<file path="config.mk">
export PLATFORM = asap7
export DESIGN_NAME = mem_arbiter_flat
export DESIGN_NICKNAME = d
export VERILOG_FILES = /design/src/rtl/mem_pkg.sv /design/src/rtl/mem_arbiter_if.sv /design/src/rtl/mem_arb_starve.sv /design/src/rtl/mem_arbiter.sv /design/src/flat_wrapper.sv
export SDC_FILE = /design/constraint.sdc
export NUM_CORES = 1
export LEC_CHECK = 0
export BUFFER_PORTS_ARGS = -buffer_cell BUFx4_ASAP7_75t_R
export CAP_MARGIN = 10
export CORE_MARGIN = 2.5
export CORE_UTILIZATION = 36
export CORNER = BC
export CTS_CLUSTER_DIAMETER = 10
export DETAILED_ROUTE_END_ITERATION = 6
export PLACE_DENSITY_LB_ADDON = 0.05
export SLEW_MARGIN = 10
export SYNTH_ARGS = -nofsm -noshare
export SYNTH_HDL_FRONTEND = slang
export SYNTH_SLANG_ARGS = --single-unit
</file>
<file path="constraint.sdc">
# times in ps, capacitances in fF
create_clock -name clk -period 330 [get_ports clk]
set_clock_uncertainty 10 [all_clocks]
set_input_delay 0 -clock clk [delete_from_list [all_inputs] [get_ports clk]]
set_output_delay 0 -clock clk [all_outputs]
set_load 1 [all_outputs]
</file>
<file path="src/rtl/mem_pkg.sv">
// Shared types and parameter defaults for the fetch/data memory arbiter.
package mem_pkg;

  typedef enum logic {
    IDLE = 1'b0,
    WAIT = 1'b1
  } arb_state_t;

  typedef enum logic {
    OWN_IF = 1'b0,
    OWN_D  = 1'b1
  } owner_t;

  localparam int MEM_LAT_DEFAULT    = 2;
  localparam int STARVE_MAX_DEFAULT = 4;

  // Fetches always read a full word.
  localparam logic [3:0] FETCH_BE = 4'b1111;

endpackage

</file>
<file path="src/rtl/mem_arbiter_if.sv">
// Bus bundle between the two requesters, the arbiter and the memory port.
interface mem_arbiter_if;

  logic        if_req;
  logic [31:0] if_addr;
  logic        if_gnt;
  logic        if_rvalid;
  logic [31:0] if_rdata;

  logic        d_req;
  logic        d_we;
  logic [3:0]  d_be;
  logic [31:0] d_addr;
  logic [31:0] d_wdata;
  logic        d_gnt;
  logic        d_rvalid;
  logic [31:0] d_rdata;

  logic        m_req;
  logic        m_we;
  logic [3:0]  m_be;
  logic [31:0] m_addr;
  logic [31:0] m_wdata;
  logic [31:0] m_rdata;

  modport slave (
    input  if_req, if_addr,
    input  d_req, d_we, d_be, d_addr, d_wdata,
    input  m_rdata,
    output if_gnt, if_rvalid, if_rdata,
    output d_gnt, d_rvalid, d_rdata,
    output m_req, m_we, m_be, m_addr, m_wdata
  );

  modport master (
    output if_req, if_addr,
    output d_req, d_we, d_be, d_addr, d_wdata,
    output m_rdata,
    input  if_gnt, if_rvalid, if_rdata,
    input  d_gnt, d_rvalid, d_rdata,
    input  m_req, m_we, m_be, m_addr, m_wdata
  );

endinterface

</file>
<file path="src/rtl/mem_arb_starve.sv">
// Saturating count of consecutive fetch losses; o_force_if flips priority to fetch.
module mem_arb_starve
  import mem_pkg::*;
#(
  parameter int STARVE_MAX = STARVE_MAX_DEFAULT
) (
  input  logic clk,
  input  logic reset,
  input  logic i_inc,
  input  logic i_clr,
  output logic o_force_if
);

  localparam int CNT_W = $clog2(STARVE_MAX + 1);
  localparam logic [CNT_W-1:0] CNT_MAX = CNT_W'(STARVE_MAX);

  logic [CNT_W-1:0] r_cnt;

  // NOTE: clocked state uses non-blocking assignments so every register samples pre-edge values.
  always_ff @(posedge clk) begin
    if (!reset) begin
      r_cnt <= '0;
    end else if (i_clr) begin
      r_cnt <= '0;
    end else if (i_inc && (r_cnt != CNT_MAX)) begin
      r_cnt <= r_cnt + CNT_W'(1);
    end
  end

  assign o_force_if = (r_cnt == CNT_MAX);

endmodule

</file>
<file path="src/rtl/mem_arbiter.sv">
// Two-port (fetch/data) arbiter onto a single fixed-latency memory, one transaction in flight.
module mem_arbiter
  import mem_pkg::*;
#(
  parameter int MEM_LAT    = MEM_LAT_DEFAULT,
  parameter int STARVE_MAX = STARVE_MAX_DEFAULT
) (
  input  logic          clk,
  input  logic          reset,
  mem_arbiter_if.slave  bus,
  output logic          busy
);

  arb_state_t r_state;
  owner_t     r_owner;
  logic [3:0] r_lat_cnt;

  logic w_idle;
  logic w_force_if;
  logic w_grant_d;
  logic w_grant_if;
  logic w_last;

  // Outputs are gated by reset so nothing is granted or returned while it is held.
  assign w_idle     = reset && (r_state == IDLE);
  assign w_grant_d  = w_idle && bus.d_req && !(bus.if_req && w_force_if);
  assign w_grant_if = w_idle && bus.if_req && !w_grant_d;
  assign w_last     = reset && (r_state == WAIT) && (r_lat_cnt == 4'd1);

  mem_arb_starve #(
    .STARVE_MAX (STARVE_MAX)
  ) u_starve (
    .clk        (clk),
    .reset      (reset),
    .i_inc      (w_idle && bus.if_req && w_grant_d),
    .i_clr      (w_idle && (!bus.if_req || w_grant_if)),
    .o_force_if (w_force_if)
  );

  always_ff @(posedge clk) begin
    if (!reset) begin
      r_state   <= IDLE;
      r_lat_cnt <= '0;
      r_owner   <= OWN_IF;
    end else begin
      case (r_state)
        IDLE: begin
          if (w_grant_d || w_grant_if) begin
            r_state   <= WAIT;
            r_lat_cnt <= 4'(MEM_LAT);
            r_owner   <= w_grant_d ? OWN_D : OWN_IF;
          end
        end
        WAIT: begin
          r_lat_cnt <= r_lat_cnt - 4'd1;
          if (r_lat_cnt == 4'd1) begin
            r_state <= IDLE;
          end
        end
        default: r_state <= IDLE;
      endcase
    end
  end

  // NOTE: every output of this block gets a default first, so no path can infer a latch.
  always_comb begin
    bus.m_req   = 1'b0;
    bus.m_we    = 1'b0;
    bus.m_be    = '0;
    bus.m_addr  = '0;
    bus.m_wdata = '0;
    if (w_grant_d) begin
      bus.m_req   = 1'b1;
      bus.m_we    = bus.d_we;
      bus.m_be    = bus.d_be;
      bus.m_addr  = bus.d_addr;
      bus.m_wdata = bus.d_wdata;
    end else if (w_grant_if) begin
      bus.m_req   = 1'b1;
      bus.m_be    = FETCH_BE;
      bus.m_addr  = bus.if_addr;
    end
  end

  assign bus.if_gnt    = w_grant_if;
  assign bus.d_gnt     = w_grant_d;
  assign bus.if_rvalid = w_last && (r_owner == OWN_IF);
  assign bus.d_rvalid  = w_last && (r_owner == OWN_D);
  assign bus.if_rdata  = bus.if_rvalid ? bus.m_rdata : '0;
  assign bus.d_rdata   = bus.d_rvalid  ? bus.m_rdata : '0;
  assign busy          = reset && (r_state == WAIT);

endmodule
</file>
<file path="src/flat_wrapper.sv">
// flat-port wrapper written by rule: the top's interface ports become plain ports
module mem_arbiter_flat import mem_pkg::*;
#(
  parameter int MEM_LAT    = MEM_LAT_DEFAULT,
  parameter int STARVE_MAX = STARVE_MAX_DEFAULT
)
  (clk, reset, busy, bus_if_req, bus_if_addr, bus_d_req, bus_d_we, bus_d_be, bus_d_addr, bus_d_wdata, bus_m_rdata, bus_if_gnt, bus_if_rvalid, bus_if_rdata, bus_d_gnt, bus_d_rvalid, bus_d_rdata, bus_m_req, bus_m_we, bus_m_be, bus_m_addr, bus_m_wdata);
  mem_arbiter_if bus_i ();
  input  logic clk;
  input  logic reset;
  output logic busy;
  input wire logic [$bits(bus_i.if_req)-1:0] bus_if_req;
  input wire logic [$bits(bus_i.if_addr)-1:0] bus_if_addr;
  input wire logic [$bits(bus_i.d_req)-1:0] bus_d_req;
  input wire logic [$bits(bus_i.d_we)-1:0] bus_d_we;
  input wire logic [$bits(bus_i.d_be)-1:0] bus_d_be;
  input wire logic [$bits(bus_i.d_addr)-1:0] bus_d_addr;
  input wire logic [$bits(bus_i.d_wdata)-1:0] bus_d_wdata;
  input wire logic [$bits(bus_i.m_rdata)-1:0] bus_m_rdata;
  output wire logic [$bits(bus_i.if_gnt)-1:0] bus_if_gnt;
  output wire logic [$bits(bus_i.if_rvalid)-1:0] bus_if_rvalid;
  output wire logic [$bits(bus_i.if_rdata)-1:0] bus_if_rdata;
  output wire logic [$bits(bus_i.d_gnt)-1:0] bus_d_gnt;
  output wire logic [$bits(bus_i.d_rvalid)-1:0] bus_d_rvalid;
  output wire logic [$bits(bus_i.d_rdata)-1:0] bus_d_rdata;
  output wire logic [$bits(bus_i.m_req)-1:0] bus_m_req;
  output wire logic [$bits(bus_i.m_we)-1:0] bus_m_we;
  output wire logic [$bits(bus_i.m_be)-1:0] bus_m_be;
  output wire logic [$bits(bus_i.m_addr)-1:0] bus_m_addr;
  output wire logic [$bits(bus_i.m_wdata)-1:0] bus_m_wdata;
  assign bus_i.if_req = bus_if_req;
  assign bus_i.if_addr = bus_if_addr;
  assign bus_i.d_req = bus_d_req;
  assign bus_i.d_we = bus_d_we;
  assign bus_i.d_be = bus_d_be;
  assign bus_i.d_addr = bus_d_addr;
  assign bus_i.d_wdata = bus_d_wdata;
  assign bus_i.m_rdata = bus_m_rdata;
  assign bus_if_gnt = bus_i.if_gnt;
  assign bus_if_rvalid = bus_i.if_rvalid;
  assign bus_if_rdata = bus_i.if_rdata;
  assign bus_d_gnt = bus_i.d_gnt;
  assign bus_d_rvalid = bus_i.d_rvalid;
  assign bus_d_rdata = bus_i.d_rdata;
  assign bus_m_req = bus_i.m_req;
  assign bus_m_we = bus_i.m_we;
  assign bus_m_be = bus_i.m_be;
  assign bus_m_addr = bus_i.m_addr;
  assign bus_m_wdata = bus_i.m_wdata;
  mem_arbiter #(.MEM_LAT(MEM_LAT), .STARVE_MAX(STARVE_MAX)) u_core (.clk(clk), .reset(reset), .bus(bus_i), .busy(busy));
endmodule
</file>
Word level (Yosys, flattened, before mapping)
Index checks and enable logic that the tools add are counted.

word-level totals
  flip-flop bits (word level) = 9
  input bits = 137
  output and inout port bits = 139
  logic and storage cells = 49

operators by class
  $add $sub $neg = 2
  equal/unequal tests = 4
  multiplexer cells = 16
  bitwise logic cells = 3
  reductions and logical operators = 20

operators with widths
  cell                                              number
  two-way mux 32 bit                                5
  logical AND 1 bit                                 13
  two-way mux 4 bit                                 3
  case mux 4 bit (2 select lines)                   1
  two-way mux 1 bit                                 6
  == test 4 x 1 -> 1 bit, second input constant     1
  subtractor 4 x 1 -> 4 bit, second input constant  1
  adder 3 x 1 -> 3 bit, second input constant       1
  == test 3 bit, second input constant              1
  zero test 1 bit                                   3
  != test 3 bit, second input constant              1
  NOT 1 bit                                         3
  logical OR 1 bit                                  2
  != test 2 bit, second input constant              1
  case mux 1 bit (2 select lines)                   1
  AND reduction 2 bit                               1
  OR reduction 2 bit                                1

Longest topological paths before layout
Gate-level depths: netlist of run 1.

  depth in word-level cells = 9
  depth in mapped cells = 7
  gate-level depth less buffers = 5

Cells and area by module
A second synthesis of run 1 with hierarchy kept.

second synthesis, totals
  cells, all modules = 227
  area, all modules = 24.961 um2

modules (own cells, without submodules)
  module          instances  cells each  area an instance (um2)  sequential area each (um2)
  mem_arbiter     1          208         22.643                  1.750
  mem_arb_starve  1          19          2.318                   0.875

Worst setup path after synthesis of run 1
No wires, ideal clock.

  kind = register to register
  start = register u_core.r_state
  end = register u_core.r_lat_cnt[0]
  library setup time = 15.0 ps
  data arrival time = 141.1 ps
  required time = 305.0 ps
  setup slack = 163.9 ps
  stages on the path, launching flop included = 7
  period minus slack after synthesis = 166.1 ps
  cell sequence = DFFHQNx1 BUFx6f OA211x2 BUFx6f OR3x1 OAI21x1 AND2x2

between the ends
  longest elaborated chain between the ends = 8
  elaborated cells between the ends (all ways) = 10
  those cells by class = 1 x eq/ne; 1 x mux; 1 x bitwise; 7 x reduce/logical

ends and longest elaborated chain
  element                         RTL line           source
  start: declaration              mem_arbiter.sv:14  arb_state_t r_state;
  start signal: assignment        mem_arbiter.sv:42  r_state <= IDLE;
  start signal: assignment        mem_arbiter.sv:49  r_state <= WAIT;
  start signal: assignment        mem_arbiter.sv:57  r_state <= IDLE;
  NOT 1 bit (no source line)      -
  logical AND 1 bit               mem_arbiter.sv:25  assign w_idle = reset && (r_state == IDLE);
  logical AND 1 bit (2 in a row)  mem_arbiter.sv:26  assign w_grant_d = w_idle && bus.d_req && !(bus.if_req && w_force_if);
  zero test 1 bit                 mem_arbiter.sv:27  assign w_grant_if = w_idle && bus.if_req && !w_grant_d;
  logical AND 1 bit               mem_arbiter.sv:27
  logical OR 1 bit                mem_arbiter.sv:48  if (w_grant_d || w_grant_if) begin
  != test 2 bit (no source line)  -
  end signal: assignment          mem_arbiter.sv:50  r_lat_cnt <= 4'(MEM_LAT);
  end signal: assignment          mem_arbiter.sv:55  r_lat_cnt <= r_lat_cnt - 4'd1;
  end: declaration                mem_arbiter.sv:16  logic [3:0] r_lat_cnt;

Parallel ways exist; a longest one is shown, timed or not.
A chain may end at the register's enable or synchronous reset.

Worst setup path after layout of run 1
  start = register u_core.r_state
  end = output port bus_m_addr[19]

between the ends
  longest elaborated chain between the ends = 8
  elaborated cells between the ends (all ways) = 9
  those cells by class = 2 x mux; 1 x bitwise; 6 x reduce/logical

ends and longest elaborated chain
  element                         RTL line            source
  NOT 1 bit (no source line) *    -
  logical AND 1 bit *             mem_arbiter.sv:25
  logical AND 1 bit (2 in a row)  mem_arbiter.sv:26
  zero test 1 bit                 mem_arbiter.sv:27
  logical AND 1 bit               mem_arbiter.sv:27
  two-way mux 32 bit              mem_arbiter.sv:78   end else if (w_grant_if) begin
  two-way mux 32 bit *            mem_arbiter.sv:72   if (w_grant_d) begin
  end: declaration                flat_wrapper.sv:29  output wire logic [$bits(bus_i.m_addr)-1:0] bus_m_addr;

Mark *: on every way between the ends. The rest lies on a longest branch, timed or not.

==> flow_metrics.tcl, run 1 <==
set metrics [dict create \
    status "complete, no violations" \
    ys_async_sr_fraction_pct 0 \
    p_leak_nw 42.5 \
    r2r_end "u_core.u_starve.r_cnt[0]" \
    setup_viol 0 \
    rsz0062_at_grt "no" \
    min_path_type "input port to flip-flop" \
    synth_flop_cell "DFFHQNx1" \
    comb_power_share_pct 67.6 \
    area_growth_pct 113 \
    cts_htree_levels 1 \
    pwr-share-seq_pct 20.1 \
    gr-total-overflow 0 \
    io_buffers 275 \
    setup_tns_ps 0 \
    ios 276 \
    relSlewSlack_pct 69.1 \
    die_h_um 13.3 \
    holdPathEnd "u_core.r_lat_cnt[3]" \
    synth_seq_cells 9 \
    track_usage_pct 10.9 \
    nets 645 \
    synth.most_common_cell "AND2x2" \
    seqCellArea_um2 2.62 \
    clk_pin_slew_ps 13 \
    drc_errors 0 \
    cts_resized 0 \
    synthTopCellsByArea "AND2x2 36%, AND3x1 13%, DFFHQNx1 11%" \
    power.density_mw_per_mm2 4760 \
    worstPathRequired_ps 320 \
    vias 3456 \
    ys_top_cells_by_count "103 x AND2x2, 37 x AND3x1, 25 x AO21x2" \
    reg2reg_depth 5 \
    fillCellCount 373 \
    drtPass1Iterations 3 \
    whs_ps 1.32 \
    final-hold-violation-count 0 \
    hp-start "reset" \
    switchingPower_mw 0.0729 \
    cp_max_fo 35 \
    cts_max_path_buffers 2 \
    start_kind "flip-flop" \
    finalWorstSetupSlack_ps 59.0 \
    clk_latency_ps 29 \
    fp.dieW_um 13.3 \
    dieArea_um2 177 \
    criticalPathCategory "flip-flop to output port" \
    via_per_inst 6.10 \
    syn_area_per_cell_um2 0.101 \
    cp.arrival_ps 261 \
    fp.coreArea_um2 66.9 \
    yosysTopAreaCellShare_pct 36.1 \
    routed_wl_um 1690 \
    slew_violations 0 \
    netlist_area_um2 24.9 \
    worstSetupEndpointType "output port" \
    num_antenna_cells 0 \
    cts_root_buf "BUFx2" \
    syn_nets 383 \
    period_minus_slack_ps 271 \
    r2r_start "u_core.r_state" \
    max_freq_mhz 3690 \
    swShare_pct 28.8 \
    dp_cells 560 \
    numClockSinks 9 \
    drive_gt1_share_pct 85.2 \
    layout.cells.non_filler 567 \
    hold_depth 3 \
    drtIter0Drc 80 \
    post_drt_wl_per_cell_um 2.97 \
    max-cap-violations 0 \
    grt_max_degree 38 \
    tightest_slew_ps 99.0 \
    initial_utilization_pct 37.3 \
    gp_congestion 0.645 \
    total_power_mw 0.253 \
    placed_area_um2 52.7 \
    intPower_mw 0.180 \
    post-place-ws_ps 99.5 \
    yosysUniqueCellTypes 27 \
    grt_pass1_vias 3226 \
    hpwl_um 1550 \
    cts_tree "done" \
    syn_inst 246 \
    reg2reg_slack_ps 133 \
    finalInstanceArea_um2 53.2 \
    multi_input_area_um2 19.6 \
    rows 30 \
    utilization_pct 79.5 \
    peakVddDrop_v 0.00138 \
    yosysSeqAreaShare_pct 10.5 \
    ys_warn_count 1 \
    postRouteAntennaNets 0 \
    grt_pass1_wl_um 2300 \
    clockPowerShare_pct 12.2 \
    numCtsBuffers 3 \
    period_share_pct 82.1 \
    synth_top_area_cell "AND2x2" \
]
placed cells by master, fill, tap and decap left out, drive strengths merged:
| master | count |
|---|---|
| AND4 | 1 |
| OAI21 | 3 |
| AO31 | 1 |
| AND2 | 104 |
| OA21 | 6 |
| NAND3 | 1 |
| DFFHQN | 9 |
| XNOR2 | 2 |
| AO32 | 1 |
| INV | 8 |
| OA211 | 2 |
| NOR2 | 2 |
| OR3 | 4 |
| AND3 | 40 |
| NAND2 | 1 |
| XOR2 | 2 |
| AO21 | 36 |
| BUF | 284 |
cell type report:
cell class              instances  area share [%]
flip-flops and latches          9            4.93
clock buffers                   4           0.548
inverters                       8           0.740
repair buffers                280            53.6
multi-input cells             206            36.9
well taps                      60            3.29
what timing repair did:
| action | 4_1_cts | 5_1_grt |
|---|---|---|
| setup buffers | 0 | 0 |
| endpoints found under the hold margin | 7 | 0 |
| hold buffers | 3 | 0 |
power groups by stage:
stage	logic, mW	registers [mW]	clock network, mW
after global routing	0.177	0.0512	0.0328
after CTS	0.172	0.0509	0.0309
final	0.171	0.0509	0.0310
after global placement	0.170	0.0520	0
after floorplan	0.0748	0.0500	0
after detailed placement	0.171	0.0521	0
cell families (layout without fill, tap and decap cells):
| family | after synthesis | after routing | synth area share, % |
|---|---|---|---|
| xor+xnor | 4 | 4 | 2.57 |
| flops | 9 | 9 | 10.5 |
| simple gates | 153 | 153 | 55.8 |
| compound gates | 49 | 49 | 20.3 |
| buf+inv | 31 | 292 | 10.8 |
how the worst max path moves through the flow:
stage	start	end	slack, ps
floorplan	u_core.r_state	u_core.r_lat_cnt[0]	164
global placement	u_core.r_state	bus_m_addr[26]	102
detailed placement	u_core.r_state	bus_m_addr[16]	100
CTS	u_core.r_state	bus_m_addr[30]	67
global route	u_core.r_state	bus_m_addr[30]	50
finish	u_core.r_state	bus_m_addr[19]	59
sequential cells by signal (all words and copies together), names as in the netlist:
register and count:
u_core.r_lat_cnt 4, u_core.r_owner 1, u_core.r_state 1, u_core.u_starve.r_cnt 3
worst max-delay path: stages (launching register included):
cell      delay, ps
DFFHQNx1         69
NAND3x2          19
AO31x2           23
INVx2            31
BUFx6f           35
AO21x2           23
BUFx4            18
per-layer routing:
layer  GRT usage (%)  wire (µm)
M7                 0          0
M6                 0          0
M5              9.54        282
M4              11.0        355
M3              19.1        642
M2              15.2        405
Power figures use the tool's default switching activity.
==> run 2, diff against run 1 <==
--- a/config.mk
+++ b/config.mk
@@ -8,7 +8,7 @@
 export BUFFER_PORTS_ARGS = -buffer_cell BUFx4_ASAP7_75t_R
 export CAP_MARGIN = 10
 export CORE_MARGIN = 2.5
-export CORE_UTILIZATION = 36
+export CORE_UTILIZATION = 30
 export CORNER = BC
 export CTS_CLUSTER_DIAMETER = 10
 export DETAILED_ROUTE_END_ITERATION = 6
==> constraint.sdc (replaced) <==
# times in ps, capacitances in fF
create_clock -name clk -period 225 [get_ports clk]
set_clock_uncertainty 10 [all_clocks]
set_input_delay 0 -clock clk [delete_from_list [all_inputs] [get_ports clk]]
set_output_delay 0 -clock clk [all_outputs]
set_load 1 [all_outputs]
==> run 2 against run 1 <==
Effect of this change: critical path depth decreased by 1; global-route usage decreased by 1.6 points; core utilization decreased by 12 points; total power increased by 49%; sequential share of layout area about the same; sequential power increased by 45%; via count decreased by 2.3%; sequential cell count unchanged; register-to-register slack got worse by 85 ps.
==> flow_metrics.tcl, run 2 (same netlist as run 1, synthesis figures left out) <==
set metrics [dict create \
    status "complete, no violations" \
    max_flop_register "u_core.r_lat_cnt" \
    cp.arrival_ps 208 \
    rsz0062_at_grt "no" \
    gp_congestion 0.561 \
    grt_max_degree 38 \
    die_h_um 14.1 \
    num_antenna_cells 0 \
    cp_slowest_cell "DFFHQNx2" \
    finalWorstSetupSlack_ps 7.22 \
    whs_ps 4.19 \
    cp_top_family "simple AND/OR/NAND/NOR gates" \
    reg_top3 "u_core.r_lat_cnt (4), u_core.u_starve.r_cnt (3)" \
    worstPathRequired_ps 215 \
    grt_pass1_vias 3208 \
    layout.cells.non_filler 580 \
    drtIter0Drc 78 \
    fp.dieW_um 14.1 \
    grt_pass1_wl_um 2230 \
    largest_register_ff_count 4 \
    tightest_slew_ps 56.6 \
    relSlewSlack_pct 82.3 \
    reg2reg_slack_ps 48 \
    post_drt_wl_per_cell_um 2.83 \
    setup_tns_ps 0 \
    nets 652 \
    cts_max_path_buffers 2 \
    io_buffers 275 \
    post-place-ws_ps 27.9 \
    ios 276 \
    routed_wl_um 1640 \
    crit_buf_inv 2 \
    dieArea_um2 199 \
    final_cell_mix "275 x BUFx4, 103 x AND2x2, 37 x AND3x1" \
    criticalPathCategory "flip-flop to output port" \
    slew_violations 0 \
    track_usage_pct 9.34 \
    rows 33 \
    p_leak_nw 43.4 \
    setup_viol 0 \
    max_freq_mhz 4590 \
    utilization_pct 67.1 \
    via_per_inst 5.82 \
    clk_pin_slew_ps 13 \
    drc_errors 0 \
    clk_latency_ps 29 \
    vias 3378 \
    start_kind "flip-flop" \
    min_path_type "input port to flip-flop" \
    numClockSinks 9 \
    drive_gt1_share_pct 86.2 \
    period_minus_slack_ps 218 \
    gr-total-overflow 0 \
    cts_root_buf "BUFx2" \
    power.density_mw_per_mm2 6960 \
    area_growth_pct 117 \
    period_share_pct 96.8 \
    numCtsBuffers 3 \
    peakVddDrop_v 0.00225 \
    cts_tree "done" \
    initial_utilization_pct 30.8 \
    dp_cells 571 \
    critPathMaxStageDelay_ps 52 \
    cts_htree_levels 1 \
    mostFrequentLayoutCell "BUFx4" \
    final-hold-violation-count 0 \
    max-cap-violations 0 \
    drtPass1Iterations 4 \
    hpwl_um 1500 \
    postRouteAntennaNets 0 \
    cp_max_fo 33 \
    worstPathCellList "INVx2 > AND4x2 > AND3x4 > AND2x2 > BUFx4" \
    worstSetupEndpointType "output port" \
    fp.coreArea_um2 80.8 \
]
==> run 2: changes by cell type in the layout (fill, tap and decap cells not counted), sizes merged <==
cell,previous run,this run
BUF,284,291
==> run 2: final timing paths <==
path | to | startpoint | cells after the start
hold reg to reg | u_core.r_owner | u_core.r_owner | 2
setup reg to reg | u_core.r_lat_cnt[0] | u_core.r_state | 5
setup / recovery | bus_d_rdata[14] | u_core.r_lat_cnt[0] | 5
hold / removal | u_core.u_starve.r_cnt[0] | bus_if_req | 4
==> run 2: metal layers <==
metal / global-route usage, % / wire length [µm] / up-vias / share of wire [%]
M1: - / - / 1342 / -
M2: 14.2 / 437 / 1556 / 27
M3: 13.4 / 507 / 356 / 31
M4: 13.9 / 478 / 124 / 29
M5: 6.40 / 220 / 0 / 13
M6: 0 / 0 / 0 / 0
M7: 0 / 0 / - / 0
==> run 2: area by class of cell <==
type | instances | area, µm²
fill | 432 | 26.6
tap | 66 | 1.92
inverter | 8 | 0.423
timing repair buffer | 287 | 29.3
multi-input combinational | 206 | 19.6
sequential | 9 | 2.65
clock buffer | 4 | 0.292
==> run 2: report_power, final <==
part	total, mW	internal [mW]	leakage, nW	switching (mW)
registers	0.0738	0.0671	1.55	0.00675
logic	0.258	0.179	41.7	0.0795
clock network	0.0451	0.0235	0.174	0.0216
total	0.377	0.269	43.4	0.108
==> run 2: metrics by stage <==
stage	cell area (µm²)	power [mW]
global placement	53.4	0.330
finish	54.2	0.377
CTS	54.0	0.378
detailed placement	53.4	0.332
global route	54.2	0.391
floorplan	24.9	0.183
==> run 2: worst reg2reg max path: stages (launching register included) <==
cell	delay [ps]
DFFHQNx2	55
BUFx3	20
OA211x2	35
OR3x1	28
OAI21x1	6
AND2x2	15
==> run 2: repair_timing <==
action / 4_1_cts / 5_1_grt
resized for setup: 2 / 6
setup buffers: 0 / 1
hold buffers: 4 / 0
setup endpoints to repair: 32 / 80
endpoints found under the hold margin: 7 / 0
cloned: 0 / 0
==> run 3, diff against run 2 <==
--- a/config.mk
+++ b/config.mk
@@ -7,12 +7,13 @@
 export LEC_CHECK = 0
 export BUFFER_PORTS_ARGS = -buffer_cell BUFx4_ASAP7_75t_R
 export CAP_MARGIN = 10
-export CORE_MARGIN = 2.5
+export CORE_MARGIN = 1
 export CORE_UTILIZATION = 30
 export CORNER = BC
 export CTS_CLUSTER_DIAMETER = 10
 export DETAILED_ROUTE_END_ITERATION = 6
-export PLACE_DENSITY_LB_ADDON = 0.05
+export PLACE_DENSITY = 0.79
+export RECOVER_POWER = 25
 export SLEW_MARGIN = 10
 export SYNTH_ARGS = -nofsm -noshare
 export SYNTH_HDL_FRONTEND = slang
==> run 3 against run 2 <==
Effect of this change: combinational power is essentially flat; global-route usage grew 1.6 points; setup slack lost 2.0 ps; sequential power shrank 2%; design area shrank 0.54%; total power shrank 1.2%; non-clock buffer count shrank 2; clock power is essentially flat; critical path depth is the same; die area shrank 38%; critical endpoint is now bus_if_rdata[4]; largest cell class unchanged.
==> flow_metrics.tcl, run 3 (same netlist as run 1, synthesis figures left out) <==
set metrics [dict create \
    status "complete, no violations" \
    rows 33 \
    numClockSinks 9 \
    final-hold-violation-count 0 \
    fp.dieW_um 11.1 \
    final_cell_mix "275 x BUFx4, 103 x AND2x2, 37 x AND3x1" \
    reg2reg_slack_ps 50 \
    cts_htree_levels 1 \
    gr-total-overflow 0 \
    cp_max_fo 33 \
    path_depth 5 \
    min_path_type "input port to flip-flop" \
    track_usage_pct 11.0 \
    wl_m4_um 195 \
    cts_root_buf "BUFx2" \
    p_leak_nw 43.1 \
    period_minus_slack_ps 220 \
    postRouteAntennaNets 0 \
    drive_gt1_share_pct 85.7 \
    cp-startpoint "u_core.r_lat_cnt[0]" \
    reg_top3 "u_core.r_lat_cnt (4), u_core.u_starve.r_cnt (3)" \
    criticalPathCategory "flip-flop to output port" \
    relSlewSlack_pct 83.3 \
    largest_register_ff_count 4 \
    tightest_slew_ps 53.4 \
    area_growth_pct 116 \
    drc_errors 0 \
    io_buffers 275 \
    crit_buf_inv 2 \
    worstSetupEndpointType "output port" \
    gp_congestion 0.586 \
    die_h_um 11.1 \
    r2r_start "u_core.r_state" \
    max_freq_mhz 4550 \
    cts_tree "done" \
    dieArea_um2 124 \
    wirelength_m2_um 358 \
    cp_top_family "simple AND/OR/NAND/NOR gates" \
    nets 650 \
    grt_max_degree 53 \
    max-cap-violations 0 \
    layout.cells.non_filler 578 \
    period_share_pct 97.7 \
    start_kind "flip-flop" \
    critPathMaxStageDelay_ps 50 \
    ios 276 \
    clk_latency_ps 29 \
    worstPathRequired_ps 215 \
    reg2reg_depth 7 \
    drtPass1Iterations 2 \
    hpwl_um 1040 \
    mostFrequentLayoutCell "BUFx4" \
    routed_wl_um 1190 \
    numCtsBuffers 3 \
    whs_ps 0.535 \
    initial_utilization_pct 30.8 \
    wl_m3_um 492 \
    grt_pass1_vias 3346 \
    slew_violations 0 \
    dp_cells 569 \
    setup_tns_ps 0 \
    via_per_inst 5.81 \
    num_antenna_cells 0 \
    post_drt_wl_per_cell_um 2.05 \
    drtIter0Drc 58 \
    power.density_mw_per_mm2 6910 \
    fp.coreArea_um2 80.8 \
    grt_pass1_wl_um 1730 \
    worstPathCellList "INVx1 > AND4x2 > AND3x4 > AND2x2 > BUFx4" \
    peakVddDrop_v 0.00218 \
    cp.arrival_ps 210 \
    r2r_end "u_core.u_starve.r_cnt[0]" \
    setup_viol 0 \
    clk_pin_slew_ps 12 \
    critPathCapture "bus_if_rdata[4]" \
    max_flop_register "u_core.r_lat_cnt" \
    cp_slowest_cell "DFFHQNx2" \
    vias 3361 \
    cts_max_path_buffers 2 \
    rsz0062_at_grt "no" \
]
==> run 3: worst reg2reg max path, stage delays in order, from the launching register on <==
cell,delay (ps)
DFFHQNx1,38
BUFx2,20
NAND3x2,9
AO31x2,25
INVx2,8
BUFx2,28
AND3x1,20
AO21x1,15
==> run 3: where the power goes <==
| group | switching (mW) | internal, mW |
|---|---|---|
| registers | 0.00536 | 0.0669 |
| clock network | 0.0215 | 0.0235 |
| logic | 0.0783 | 0.177 |
| total | 0.105 | 0.267 |
==> run 3: worst min-delay path by stage <==
stage | from | endpoint | slack (ps) | cells after the start
floorplan | bus_if_req | u_core.u_starve.r_cnt[0] | 2 | 2
global placement | reset | u_core.r_state | 18 | 2
detailed placement | reset | u_core.r_state | 18 | 2
CTS | reset | u_core.r_lat_cnt[2] | 0.3 | 3
global route | reset | u_core.r_lat_cnt[3] | 0.04 | 3
finish | reset | u_core.r_lat_cnt[3] | 0.5 | 3
==> run 3: area by class of cell <==
class / count / area [µm²]
Inverter: 8 / 0.394
Tap cell: 66 / 1.92
Sequential cell: 9 / 2.64
Multi-Input combinational cell: 206 / 19.6
Clock buffer: 4 / 0.292
Timing Repair Buffer: 285 / 29.0
Fill cell: 456 / 26.9
==> run 3: stage by stage <==
step	util, %	cell area [µm²]	total power, mW	worst slack, ps
4_1_cts	66.5	53.7	0.373	4.21
3_5_place_dp	65.9	53.2	0.327	37.8
3_3_place_gp	65.9	53.2	0.326	39.3
6_report	66.7	53.9	0.373	5.22
2_1_floorplan	-	24.9	0.183	58.9
5_1_grt	66.7	53.9	0.384	0.408
==> run 3: routing by layer <==
metal  GRT usage, %  vias up  share of wire (%)
M1                -     1338                  -
M2             19.6     1518                 30
M3             20.1      339                 41
M4             8.16      166                 16
M5             6.55        0                 12
M6                0        0                  0
M7                0        -                  0
==> run 3: timing repair <==
item	in CTS	in global routing
setup buffers	0	2
setup endpoints to repair	0	85
hold buffers	3	0
endpoints found under the hold margin	8	0
gates resized for setup	0	2
